--- src/rtl/btn_bank_debounce.sv ---
// Purpose: N-channel push-button front end: 2-flop sync, debounce, press/release/long-press pulses.
// Latency: level/rise/fall 2+DB_CYC cycles after a stable raw edge; long_press LONG_CYC cycles after rise.
// Backpressure: none; every output is a registered level or a 1-cycle pulse, so the consumer samples each cycle.
// Build option: define BTN_REPEAT_EN to add the LONG state and periodic repeat_p; otherwise repeat_p is 0.
module btn_bank_debounce #(
    parameter int N_BTN       = 4,
    parameter int CLK_HZ      = 50_000_000,
    parameter int DEBOUNCE_MS = 5,
    parameter int LONG_MS     = 1000,
    parameter int REPEAT_MS   = 200,
    parameter bit ACTIVE_LOW  = 1'b0
) (
    input  logic             clk,
    input  logic             rst,
    input  logic [N_BTN-1:0] btn_raw,
    output logic [N_BTN-1:0] level,
    output logic [N_BTN-1:0] rise,
    output logic [N_BTN-1:0] fall,
    output logic [N_BTN-1:0] long_press,
    output logic [N_BTN-1:0] repeat_p
);

    localparam int DB_CYC   = (CLK_HZ / 1000) * DEBOUNCE_MS;
    localparam int LONG_CYC = (CLK_HZ / 1000) * LONG_MS;
    localparam int REP_CYC  = (CLK_HZ / 1000) * REPEAT_MS;

    // One hold counter per channel serves both the long-press and the repeat interval.
    localparam int DB_W = $clog2(DB_CYC + 1);
    localparam int HC_W = $clog2(((LONG_CYC > REP_CYC) ? LONG_CYC : REP_CYC) + 1);

    localparam logic [DB_W-1:0] DB_TERM = DB_W'(DB_CYC - 1);
    localparam logic [HC_W-1:0] LG_TERM = HC_W'(LONG_CYC - 1);
    // Parking value once long_press has fired and no repeat logic exists.
    localparam logic [HC_W-1:0] LG_DONE = HC_W'(LONG_CYC);
`ifdef BTN_REPEAT_EN
    localparam logic [HC_W-1:0] RP_TERM = HC_W'(REP_CYC - 1);
`endif

    if (DB_CYC < 2) begin : g_chk_db
        $error("btn_bank_debounce: DB_CYC must be at least 2");
    end
    if (LONG_CYC <= DB_CYC) begin : g_chk_long
        $error("btn_bank_debounce: LONG_CYC must exceed DB_CYC");
    end
    if (REP_CYC < 1) begin : g_chk_rep
        $error("btn_bank_debounce: REP_CYC must be at least 1");
    end

    typedef enum logic [1:0] {
        S_IDLE = 2'd0,
        S_HELD = 2'd1,
        S_LONG = 2'd2
    } hold_state_t;

    // Polarity is corrected ahead of the first flop so everything downstream sees 1 = pressed.
    logic [N_BTN-1:0] pol_raw;
    logic [N_BTN-1:0] sync1_q;
    logic [N_BTN-1:0] sync2_q;

    assign pol_raw = ACTIVE_LOW ? ~btn_raw : btn_raw;

    // Two-flop synchroniser for the asynchronous button inputs.
    always_ff @(posedge clk) begin
        if (rst) begin
            sync1_q <= '0;
            sync2_q <= '0;
        end else begin
            sync1_q <= pol_raw;
            sync2_q <= sync1_q;
        end
    end

    for (genvar i = 0; i < N_BTN; i++) begin : g_ch
        logic [DB_W-1:0] db_cnt_q;
        logic [DB_W-1:0] db_cnt_d;
        logic            commit;
        logic            press_commit;
        logic            release_commit;
        logic            level_q;
        logic            rise_q;
        logic            fall_q;
        logic            long_q;
        logic [HC_W-1:0] hold_cnt_q;
        hold_state_t     state_q;
`ifdef BTN_REPEAT_EN
        logic            rep_q;
`endif

        // Debounce: count while the synced value disagrees with level; any agreement restarts.
        always_comb begin
            commit   = 1'b0;
            db_cnt_d = '0;
            if (sync2_q[i] != level_q) begin
                if (db_cnt_q == DB_TERM) begin
                    commit = 1'b1;
                end else begin
                    db_cnt_d = db_cnt_q + 1'b1;
                end
            end
        end

        assign press_commit   = commit & sync2_q[i];
        assign release_commit = commit & ~sync2_q[i];

        // Committed level and its edge pulses change together on the commit cycle.
        always_ff @(posedge clk) begin
            if (rst) begin
                db_cnt_q <= '0;
                level_q  <= 1'b0;
                rise_q   <= 1'b0;
                fall_q   <= 1'b0;
            end else begin
                db_cnt_q <= db_cnt_d;
                if (commit) begin
                    level_q <= sync2_q[i];
                end
                rise_q <= press_commit;
                fall_q <= release_commit;
            end
        end

        // Hold FSM: time the press, pulse long_press (and repeat_p); a release commit always wins.
        always_ff @(posedge clk) begin
            if (rst) begin
                state_q    <= S_IDLE;
                hold_cnt_q <= '0;
                long_q     <= 1'b0;
`ifdef BTN_REPEAT_EN
                rep_q      <= 1'b0;
`endif
            end else begin
                long_q <= 1'b0;
`ifdef BTN_REPEAT_EN
                rep_q  <= 1'b0;
`endif
                if (release_commit) begin
                    state_q    <= S_IDLE;
                    hold_cnt_q <= '0;
                end else begin
                    case (state_q)
                        S_IDLE: begin
                            if (press_commit) begin
                                state_q    <= S_HELD;
                                hold_cnt_q <= '0;
                            end
                        end
                        S_HELD: begin
                            if (hold_cnt_q == LG_TERM && level_q) begin
                                long_q <= 1'b1;
`ifdef BTN_REPEAT_EN
                                state_q    <= S_LONG;
                                hold_cnt_q <= '0;
`else
                                hold_cnt_q <= LG_DONE;
`endif
                            end else if (hold_cnt_q != LG_DONE) begin
                                hold_cnt_q <= hold_cnt_q + 1'b1;
                            end
                        end
`ifdef BTN_REPEAT_EN
                        S_LONG: begin
                            if (hold_cnt_q == RP_TERM) begin
                                rep_q      <= 1'b1;
                                hold_cnt_q <= '0;
                            end else begin
                                hold_cnt_q <= hold_cnt_q + 1'b1;
                            end
                        end
`endif
                        default: begin
                            state_q    <= S_IDLE;
                            hold_cnt_q <= '0;
                        end
                    endcase
                end
            end
        end

        assign level[i]      = level_q;
        assign rise[i]       = rise_q;
        assign fall[i]       = fall_q;
        assign long_press[i] = long_q;
`ifdef BTN_REPEAT_EN
        assign repeat_p[i]   = rep_q;
`else
        assign repeat_p[i]   = 1'b0;
`endif
    end

endmodule
--- config.mk ---
export PLATFORM = asap7
export DESIGN_NAME = btn_bank_debounce
export DESIGN_NICKNAME = d
export VERILOG_FILES = /design/src/rtl/btn_bank_debounce.sv
export SDC_FILE = /design/constraint.sdc
export NUM_CORES = 1
export LEC_CHECK = 0
export BUFFER_PORTS_ARGS = -buffer_cell BUFx2_ASAP7_75t_R
export CAP_MARGIN = 10
export CORE_ASPECT_RATIO = 2
export CORE_MARGIN = 1
export CORE_UTILIZATION = 60
export CORNER = TC
export CTS_CLUSTER_DIAMETER = 50
export DETAILED_ROUTE_END_ITERATION = 6
export HOLD_SLACK_MARGIN = 15.0
export MAX_ROUTING_LAYER = M5
export PLACE_DENSITY = 0.79
export SLEW_MARGIN = 25
export SYNTH_ARGS = -nofsm -noshare
export SYNTH_HDL_FRONTEND = slang
export SYNTH_SLANG_ARGS = --single-unit
--- constraint.sdc ---
# times in ps, capacitances in fF
create_clock -name clk -period 600 [get_ports clk]
set_input_delay 60 -clock clk [delete_from_list [all_inputs] [get_ports clk]]
set_output_delay 60 -clock clk [all_outputs]
set_load 2 [all_outputs]
Word-level counts from Yosys, hierarchy flattened
Index checks and enable logic that the tools add are counted.
{"block": "totals", "reg_bits": 208, "inputBits": 6, "wordCells": 150}
{"block": "classes", "addsub": 8, "eq_ne": 28, "muxes": 36, "n_bitwise": 20, "reduce_logical": 28}
{"operator": "$mux 26", "n": 12}
{"operator": "$pmux 26 s2", "n": 4}
{"operator": "$add 26x1->26 const B", "n": 4}
{"operator": "$eq 26x26->1 const B", "n": 4}
{"operator": "$ne 26x26->1 const B", "n": 4}
{"operator": "$add 18x1->18 const B", "n": 4}
{"operator": "$eq 18x18->1 const B", "n": 4}
{"operator": "$reduce_or 3->1", "n": 8}
{"operator": "$pmux 2 s2", "n": 4}
{"operator": "$reduce_and 2->1", "n": 8}
{"operator": "$mux 1", "n": 12}
{"operator": "$ne 3x3->1 const B", "n": 4}
{"operator": "$not 1->1", "n": 12}
{"operator": "$and 1x1->1", "n": 8}
{"operator": "$eq 2x1->1 const B", "n": 4}
{"operator": "$logic_not 2->1", "n": 4}
{"operator": "$mux 2", "n": 4}
{"operator": "$ne 2x2->1 const B", "n": 4}
{"operator": "$reduce_or 2->1", "n": 4}
{"operator": "$logic_and 1x1->1", "n": 4}
{"operator": "$ne 1x1->1", "n": 4}

Longest topological paths before layout
Gate-level depths: netlist of run 1.
{"block": "logic_depth", "word_depth": 6, "ltp_mapped": 9, "ltp_nobuf": 6}

Worst setup path before layout of run 1
Ideal clock, no wire load.
{"block": "synth_timing", "path_type": "register to register", "start": "reg g_ch[0].db_cnt_q[1]", "end": "reg g_ch[0].db_cnt_q[16]", "t_arrival_ps": 345.7, "required_time_ps": 579.8, "setup_slack_ps": 234.1, "stages_incl_launch_ff": 7, "path_buffers": 0, "period_less_slack_ps": 365.9, "path_cell_list": "DFFHQNx1 -> OR5x1 -> OR5x1 -> OR5x1 -> OR4x1 -> NAND2x1 -> AND3x2"}
{"block": "synth_via", "elab_chain_len": 2, "elab_cells_between_ends": 3, "cone_classes": "add/sub (1); eq/ne (1); reduce/logical (1)"}
{"item": "start, declared", "line": "74", "rtl": "logic [DB_W-1:0] db_cnt_q;"}
{"item": "start signal, assigned", "line": "113", "rtl": "db_cnt_q <= db_cnt_d;"}
{"item": "parallel branches: the longest is 2 deep, another holds $add 18x1->18"}
Several ways; the timed one is not identified.
A chain may end at the register's enable or synchronous reset.

Worst setup path after layout of run 1
{"block": "layout_timing", "start": "reg g_ch[3].db_cnt_q[0]", "end": "reg g_ch[3].hold_cnt_q[16]"}
{"block": "layout_via", "elab_chain_len": 6, "elab_cells_between_ends": 8, "cone_classes": "eq/ne (2); mux (2); bitwise (2); reduce/logical (2)"}
{"item": "start, declared", "line": "74"}
{"item": "start signal, assigned", "line": "113"}
{"item": "$eq 18x18->1 *", "line": "94", "rtl": "if (db_cnt_q == DB_TERM) begin"}
{"item": "$mux 1 *", "line": "94"}
{"item": "$mux 1 *", "line": "93", "rtl": "if (sync2_q[i] != level_q) begin"}
{"item": "$and 1x1->1", "line": "102", "rtl": "assign press_commit = commit & sync2_q[i];"}
{"item": "$ne 2x2->1 (no line)"}
{"item": "$reduce_and 2->1 (no line)"}
{"item": "end signal, assigned", "line": "157", "rtl": "hold_cnt_q <= hold_cnt_q + 1'b1;"}
{"item": "end, declared", "line": "83", "rtl": "logic [HC_W-1:0] hold_cnt_q;"}
Mark *: on every way between the ends. The rest lies on a longest branch, timed or not.

==> flow_summary.yaml, run 1 <==
global_route:
  grt_pass1_wl_um: 4290
  grt_max_degree: 26
  grtUsageTotal: 0.126
  grt_remaining_overflow: 0
  grt_pass1_vias: 9709
timing:
  finalSetupViolations: 0
  worst_clock_skew_ps: 6.98
  hold_violations: 0
  achievable-frequency_ghz: 2.45
  slew_viol_final: 0
  grt_setup_unrepaired: "false"
  slew_headroom: 0.388
  worst_pin_slew_ps: 196
  period_needed_ps: 408
  setup_ws_ps: 192
  timing.final.crit_share: 0.680
  tns_ps: 0
worst_hold_path:
  min_path_type: "input pin to flip-flop"
  hold-path-cell-count: 3
job:
  max_cap_violations: 0
clock_network:
  cts_resized: 0
  htree_levels: 1
  cts_root_buffer: "BUFx8"
  path_clk_slew_ps: 19
  clock-sinks: 204
  insertion_delay_ps: 80
  tritoncts: "done"
  cts_made_buffers: 12
  cts_buffer_depth: 3
layout:
  fin_area_um2: 158
  drive_gt1_frac: 0.188
  areaGrowthSynthToFinish_pct: 4.97
  num_antenna_cells: 0
  fin_nets: 1153
  fin_util: 0.641
logic_synthesis:
  synth_ff_type: "DFFHQNx1"
  ys_seq_elements: 204
  yosysSeqAreaShare: 0.395
  syn_area_um2: 150
  ys_warn_count: 1
  async_flop_share: 0
  netlist_instances: 1167
  syn_area_per_cell_um2: 0.129
  synth_cell_type_count: 40
worst_setup_path:
  crit_buf_inv: 1
  cp.required_ps: 667
  path_max_fanout: 23
  crit_chain: "OR4x1, OR5x1, OR3x1, AO32x1, BUFx3, NAND2x2, AOI22x1"
  crit_arrival_ps: 475
  max_stage_delay_ps: 71
  critPathLaunchType: "flip-flop"
  path_delay_family: "simple AND/OR/NAND/NOR gates"
  slowest_stage: "DFFHQNx1"
  crit_path_end_kind: "flip-flop"
  rr_worst_depth: 7
  cp.depth: 7
  path_class: "flip-flop to flip-flop"
power:
  finalPower_uw: 744
  cellPowerDensity_mw_per_mm2: 4710
  switchingPower_uw: 150
  p_leak_nw: 141
  p_clk_frac: 0.438
  power_frac_seq: 0.543
  swShare: 0.201
  max-vdd-ir-drop_mv: 5.12
  p_int_uw: 594
  comb_power_share: 0.019
outcome:
  outcome: "completed"
die:
  core_um2: 246
  die_h_um: 24.4
  die_w_um: 13.2
  start_util: 0.611
  num_rows: 82
  ios: 26
  dieArea_um2: 322
drt:
  drtPass1Iterations: 4
  vias_per_cell: 7.57
  ant_nets: 0
  wl_m3_um: 1560
  wl_m2_um: 871
  first_iter_violations: 170
  wl_per_cell_um: 1.97
  routed_wl_um: 2590
  dr_wl_m4_um: 110
  route.detailed.drc: 0
  vias: 9973
placement:
  place_area_um2: 152
  gp_congestion: 0.564
  detailed_place_hpwl_um: 1900
  io_buffers: 21
  preCtsSetupSlack_ps: 203
## stage by stage
| step | hold WS [ps] | std cells |
|---|---|---|
| 2_1_floorplan | 48.9 | 1170 |
| 3_3_place_gp | 49.3 | 1290 |
| 3_5_place_dp | 49.2 | 1290 |
| 4_1_cts | 15.9 | 1316 |
| 5_1_grt | 16.0 | 1317 |
| 6_report | 17.0 | 1317 |
## state kept, by name (all words and copies together), names as in the netlist
register,count
g_ch.long_q,4
sync2_q,4
sync1_q,4
g_ch.level_q,4
g_ch.rise_q,4
g_ch.state_q,4
g_ch.db_cnt_q,72
g_ch.hold_cnt_q,104
g_ch.fall_q,4
## power groups by stage
| stage | Combinational [mW] | Clock [mW] | Sequential (mW) |
|---|---|---|---|
| 2_1_floorplan | 0.0127 | 0 | 0.419 |
| 3_5_place_dp | 0.0134 | 0 | 0.419 |
| 4_1_cts | 0.0140 | 0.328 | 0.405 |
| 5_1_grt | 0.0148 | 0.338 | 0.404 |
| 3_3_place_gp | 0.0133 | 0 | 0.419 |
| 6_report | 0.0141 | 0.326 | 0.404 |
## layer usage
| metal | GRT usage | vias up | share of wire |
|---|---|---|---|
| M1 | - | 4093 | - |
| M2 | 0.181 | 5502 | 0.34 |
| M3 | 0.246 | 330 | 0.60 |
| M4 | 0.0108 | 48 | 0.042 |
| M5 | 0.0212 | 0 | 0.021 |
| M6 | - | 0 | 0 |
| M7 | - | - | 0 |
## cells by family after synthesis
kind of cell | after synthesis | share of synthesized area
DFF | 204 | 0.395
and+or+nand+nor | 570 | 0.357
buffers and inverters | 165 | 0.0615
other | 1 | 0.000291
xor gates and xnor gates | 22 | 0.0235
AOI/OAI and AO/OA | 205 | 0.163
## final timing paths
kind                             from                endpoint  slack [ps]
setup / recovery  g_ch[3].db_cnt_q[0]  g_ch[3].hold_cnt_q[16]         192
hold / removal             btn_raw[1]              sync1_q[1]          17
setup reg to reg  g_ch[3].db_cnt_q[0]  g_ch[3].hold_cnt_q[16]         192
hold reg to reg            sync1_q[3]              sync2_q[3]          46
## layout make-up
class                   count  area, µm²
multi-input cells         797       81.7
repair buffers             30       2.22
flip-flops and latches    204       59.5
fillers                  1355       88.3
clock buffers              20       5.32
well taps                 164       4.78
inverters                  98       4.29
tie cells                   4      0.175
## tightest hold or removal path, stage by stage
cell	delay, ps
BUFx2	15
BUFx2	17
AND2x2	19
## cells in the final DEF (no fill, tap or decap), types with 3 or more instances in the layout
master / netlist / layout
OR5x1: 31 / 31
AO21x1: 30 / 30
OA211x2: 15 / 15
AND3x1: 83 / 83
BUFx16f: 0 / 10
OA21x2: 36 / 36
NAND2x1: 106 / 106
XOR2x2: 12 / 12
BUFx8: 0 / 3
OR4x1: 67 / 67
NAND3x1: 5 / 5
DFFHQNx1: 204 / 204
OAI21x1: 37 / 37
OR3x1: 103 / 103
AND2x2: 50 / 50
AO221x1: 5 / 5
AOI21x1: 29 / 29
NOR2x1: 45 / 45
AO32x1: 10 / 10
BUFx2: 63 / 29
INVx1: 98 / 98
AND5x1: 12 / 12
AO22x1: 4 / 4
TIELOx1: 1 / 4
AND4x1: 18 / 18
AOI211x1: 7 / 7
OR2x2: 36 / 36
NOR3x1: 11 / 11
AOI22x1: 23 / 23
XNOR2x2: 9 / 9
## cell usage after synthesis, types with 31 or more instances
cell      count  area [µm²]
DFFHQNx1    204        59.5
NAND2x1     106        9.27
OR3x1       103        9.01
INVx1        98        4.29
AND3x1       83        7.26
OR4x1        67        6.84
BUFx2        63        4.59
AND2x2       50        4.37
NOR2x1       45        3.94
OAI21x1      37        4.32
OA21x2       36        3.67
OR2x2        36        3.15
OR5x1        31        3.62
## repair_timing
action	4_1_cts	5_1_grt
hold endpoints to repair	4	1
hold buffers	6	1
setup buffers	0	0
Note: power is estimated with default switching activity, not from simulation.
==> inputs of run 2 (changes only) <==
Clock period 600 ps to 405 ps, I/O delays scaled along.
==> run 2 against run 1 <==
  * Cell count rose by 3.1%
  * Non-clock buffer count grew 41
  * Combinational power is 62% higher
  * Count of clock-buffer cells in the layout fell by 3
  * Clock skew rose by 0.28 ps
  * Routed wire length increased by 3.2%
  * Largest power group unchanged
==> flow_summary.yaml, run 2 (synthesis gave the netlist of run 1 again) <==
outcome:
  outcome: "completed"
drt:
  ant_nets: 0
  wl_m3_um: 1610
  wl_per_cell_um: 1.97
  route.detailed.drc: 0
  vias_per_cell: 7.39
  wl_m2_um: 906
  first_iter_violations: 144
  routed_wl_um: 2680
  drtPass1Iterations: 4
  vias: 10031
  dr_wl_m4_um: 103
worst_setup_path:
  rr_worst_depth: 7
  crit_path_end_kind: "flip-flop"
  path_max_fanout: 16
  max_stage_delay_ps: 65
  reg2reg_from: "g_ch[3].db_cnt_q[2]"
  cp_common_cell: "OR3x1"
  slowest_stage: "DFFHQNx1"
  critPathLaunchType: "flip-flop"
  crit_chain: "OR4x1, OR5x1, OR3x1, AO32x1, BUFx3, OR3x1, AOI22x1"
  path_delay_family: "simple AND/OR/NAND/NOR gates"
  r2r_setup_slack_ps: 17
  r2r-end: "g_ch[3].hold_cnt_q[8]"
  path_class: "flip-flop to flip-flop"
  crit_buf_inv: 1
  cp.required_ps: 464
  crit_arrival_ps: 448
layout:
  drive_gt1_frac: 0.216
  fin_util: 0.655
  fin_cells: 1358
  largest_reg_flops: 104
  areaGrowthSynthToFinish_pct: 7.17
  largest_register: "g_ch.hold_cnt_q"
  fin_nets: 1194
  layout_commonest_cell: "DFFHQNx1"
  num_antenna_cells: 0
  reg_top3: "g_ch.hold_cnt_q x104, g_ch.db_cnt_q x72"
  layout_common_cells: "204 x DFFHQNx1, 106 x NAND2x1, 103 x OR3x1, 98 x INVx1, 83 x AND3x1"
  nFillCells: 1297
timing:
  timing.final.crit_share: 0.959
  grt_setup_unrepaired: "false"
  worst_pin_slew_ps: 197
  slew_headroom: 0.384
  slew_viol_final: 0
  finalSetupViolations: 0
  hold_violations: 0
  worst_clock_skew_ps: 7.26
  achievable-frequency_ghz: 2.57
  tns_ps: 0
  period_needed_ps: 388
clock_network:
  hold_buffers: 14
  cts_resized: 0
  cts_made_buffers: 12
  postCtsSetupRepairBufs: 0
  clock-sinks: 204
  cts_root_buffer: "BUFx8"
  tritoncts: "done"
  insertion_delay_ps: 80
  htree_levels: 1
  path_clk_slew_ps: 17
  cts_buffer_depth: 3
global_route:
  grt_pass1_vias: 9830
  grt_remaining_overflow: 0
  grt_max_degree: 27
  grtUsageTotal: 0.131
  grt_pass1_wl_um: 4430
die:
  core_um2: 246
  dieArea_um2: 322
  start_util: 0.611
  die_w_um: 13.2
  ios: 26
  die_h_um: 24.4
  num_rows: 82
placement:
  detailed_place_hpwl_um: 1970
  dp.cells: 1324
  gp_congestion: 0.561
  io_buffers: 21
power:
  max-vdd-ir-drop_mv: 6.95
  cellPowerDensity_mw_per_mm2: 6740
  p_leak_nw: 148
worst_hold_path:
  min_to: "sync2_q[1]"
  hold-path-cell-count: 3
  min_path_type: "input pin to flip-flop"
  hp-start: "rst"
job:
  max_cap_violations: 0
## run 2: layout make-up
type	count	area, µm²	share of cell area
multi-input combinational	797	81.7	0.507
sequential	204	59.5	0.369
timing repair buffer	71	5.76	0.0357
clock buffer	17	4.80	0.0297
tap	164	4.78	0.0297
inverter	98	4.29	0.0266
clock inverter	3	0.292	0.00181
tie	4	0.175	0.00108
## run 2: per-layer routing
layer	global-route usage	part of all wire
M7	-	0
M6	-	0
M5	0.0213	0.021
M4	0.00942	0.038
M3	0.255	0.60
M2	0.191	0.34
## run 2: stage by stage
| stage | area [µm²] | worst slack (ps) | power (mW) | hold WS (ps) |
|---|---|---|---|---|
| floorplan | 151 | 39.1 | 0.639 | 46.5 |
| global placement | 155 | 25.4 | 0.641 | 49.3 |
| detailed placement | 155 | 21.2 | 0.641 | 49.4 |
| CTS | 161 | 18.6 | 1.09 | 16.4 |
| global route | 161 | 7.58 | 1.11 | 17.5 |
| finish | 161 | 16.6 | 1.09 | 18.1 |
## run 2: worst reg2reg max path, stage by stage, from the launching register on
cell and delay, ps:
DFFHQNx1 65, OR4x1 53, OR5x1 60, OR3x1 39, AO32x1 56, BUFx3 44
OR3x1 39, AOI22x1 15
## run 2: worst max-delay path by stage
stage / start / endpoint / slack (ps) / cells after the start
finish: g_ch[3].db_cnt_q[2] / g_ch[3].hold_cnt_q[8] / 17 / 7
global route: g_ch[3].db_cnt_q[2] / g_ch[3].hold_cnt_q[8] / 8 / 7
CTS: g_ch[3].db_cnt_q[2] / g_ch[3].hold_cnt_q[8] / 19 / 7
detailed placement: g_ch[3].db_cnt_q[2] / g_ch[3].hold_cnt_q[13] / 21 / 7
global placement: g_ch[3].db_cnt_q[2] / g_ch[3].hold_cnt_q[13] / 25 / 7
floorplan: g_ch[0].db_cnt_q[1] / g_ch[0].db_cnt_q[16] / 39 / 6
## run 2: power breakdown
part           internal [mW]  switching, mW  total, mW
clock                  0.256          0.210      0.466
sequential             0.597        0.00141      0.599
combinational        0.00741         0.0154     0.0229
==> inputs of run 3 (changes only) <==
Settings changed: BUFFER_PORTS_ARGS -buffer_cell BUFx2_ASAP7_75t_R to -buffer_cell BUFx4_ASAP7_75t_R, CTS_BUF_LIST set to BUFx16f_ASAP7_75t_R.
==> run 3 against run 2 <==
  * Die area unchanged
  * Clock skew is 0.34 ps higher
  * Largest power group unchanged
  * Sequential share of layout area is essentially flat
  * Maximum frequency is 1.5% higher
  * Global-route usage is 0.12 points higher
  * Sequential power hardly changed
  * Power shrank 1.7%
  * Combinational power barely moved
==> flow_summary.yaml, run 3 (synthesis gave the netlist of run 1 again) <==
outcome:
  outcome: "completed"
layout:
  fin_nets: 1191
  multi_input_area_um2: 81.7
  layout_common_cells: "204 x DFFHQNx1, 106 x NAND2x1, 103 x OR3x1, 98 x INVx1, 83 x AND3x1"
  largest_register: "g_ch.hold_cnt_q"
  layout_commonest_cell: "DFFHQNx1"
  fin_util: 0.655
  seq_area_um2: 59.5
  num_antenna_cells: 0
  largest_reg_flops: 104
  areaGrowthSynthToFinish_pct: 7.20
  drive_gt1_frac: 0.214
  nFillCells: 1304
  reg_top3: "g_ch.hold_cnt_q x104, g_ch.db_cnt_q x72"
timing:
  timing.final.crit_share: 0.945
  finalSetupViolations: 0
  period_needed_ps: 383
  worst_pin_slew_ps: 115
  slew_headroom: 0.642
  achievable-frequency_ghz: 2.61
  hold_violations: 0
  grt_setup_unrepaired: "false"
  slew_viol_final: 0
  tns_ps: 0
  worst_clock_skew_ps: 7.60
placement:
  detailed_place_hpwl_um: 1990
  gp_congestion: 0.579
  io_buffers: 21
drt:
  routed_wl_um: 2700
  route.detailed.drc: 0
  ant_nets: 0
  vias_per_cell: 7.47
  wl_per_cell_um: 2.00
  drtPass1Iterations: 4
  vias: 10127
  first_iter_violations: 138
global_route:
  grt_pass1_wl_um: 4480
  grt_remaining_overflow: 0
  grtUsageTotal: 0.132
  grt_max_degree: 28
  grt_pass1_vias: 9941
clock_network:
  path_clk_slew_ps: 22
  tritoncts: "done"
  insertion_delay_ps: 69
  cts_buffer_depth: 3
  htree_levels: 1
  cts_resized: 0
  clock-sinks: 204
  cts_made_buffers: 12
  cts_root_buffer: "BUFx16f"
die:
  num_rows: 82
  core_um2: 246
  die_h_um: 24.4
  ios: 26
  start_util: 0.611
  dieArea_um2: 322
  die_w_um: 13.2
worst_setup_path:
  crit_path_end_kind: "flip-flop"
  path_delay_family: "simple AND/OR/NAND/NOR gates"
  cp.required_ps: 459
  path_max_fanout: 6
  crit_buf_inv: 0
  max_stage_delay_ps: 67
  crit_chain: "OR5x1, OR5x1, OR4x1, OR4x1, XOR2x2, AND2x2"
  path_class: "flip-flop to flip-flop"
  slowest_stage: "OR5x1"
  critPathLaunchType: "flip-flop"
  crit_arrival_ps: 437
power:
  max-vdd-ir-drop_mv: 7.23
  cellPowerDensity_mw_per_mm2: 6620
  p_leak_nw: 149
worst_hold_path:
  min_path_type: "input pin to flip-flop"
job:
  max_cap_violations: 0
[run 3: cell count changes in the layout (fill, tap and decap cells not counted), sizes merged]
cell,change
BUF,-7
INV,+4
[run 3: what timing repair did]
action                                  CTS  global route
hold buffers                              9             0
setup buffers                             0             0
hold endpoints to repair                  8             0
endpoints found under the setup margin    0             0
[run 3: area by class of cell]
type / count / area share
multi-input combinational: 797 / 0.506
sequential: 204 / 0.369
timing repair buffer: 68 / 0.0380
tap: 164 / 0.0296
inverter: 98 / 0.0266
clock buffer: 13 / 0.0258
clock inverter: 7 / 0.00371
tie: 4 / 0.00108
[run 3: final timing paths]
kind / startpoint / endpoint / slack [ps] / depth (start not counted)
max: g_ch[2].db_cnt_q[4] / g_ch[2].db_cnt_q[17] / 22 / 6
max reg2reg: g_ch[2].db_cnt_q[4] / g_ch[2].db_cnt_q[17] / 22 / 6
min reg2reg: sync1_q[3] / sync2_q[3] / 49 / 1
min: rst / sync2_q[3] / 23 / 3
[run 3: through the flow]
stage / power [mW] / hold WS (ps) / setup WS, ps / std cells / cell area [µm²]
after detailed placement: 0.642 / 49.9 / 29.8 / 1326 / 156
after global routing: 1.09 / 22.7 / 19.2 / 1355 / 161
after floorplan: 0.639 / 46.5 / 39.1 / 1170 / 151
after CTS: 1.07 / 21.3 / 30.2 / 1355 / 161
after global placement: 0.642 / 48.9 / 33.6 / 1326 / 156
final: 1.07 / 23.3 / 22.3 / 1355 / 161
[run 3: tightest hold or removal path, delay by kind of cell]
kind                   cells  cell delay, ps
and+or+nand+nor            1              14
buffers and inverters      2              46
[run 3: report_power, final]
group | switching (mW) | internal, mW
combinational | 0.0152 | 0.00733
sequential | 0.00138 | 0.596
clock | 0.217 | 0.231
total | 0.233 | 0.835
[run 3: metal layers]
metal  GRT usage  vias to the layer above  routed length, µm
M7             -                        -                  0
M4        0.0131                       33                119
M5        0.0197                        0                 47
M1             -                     4169                  -
M6             -                        0                  0
M2         0.189                     5594                917
M3         0.259                      331               1620
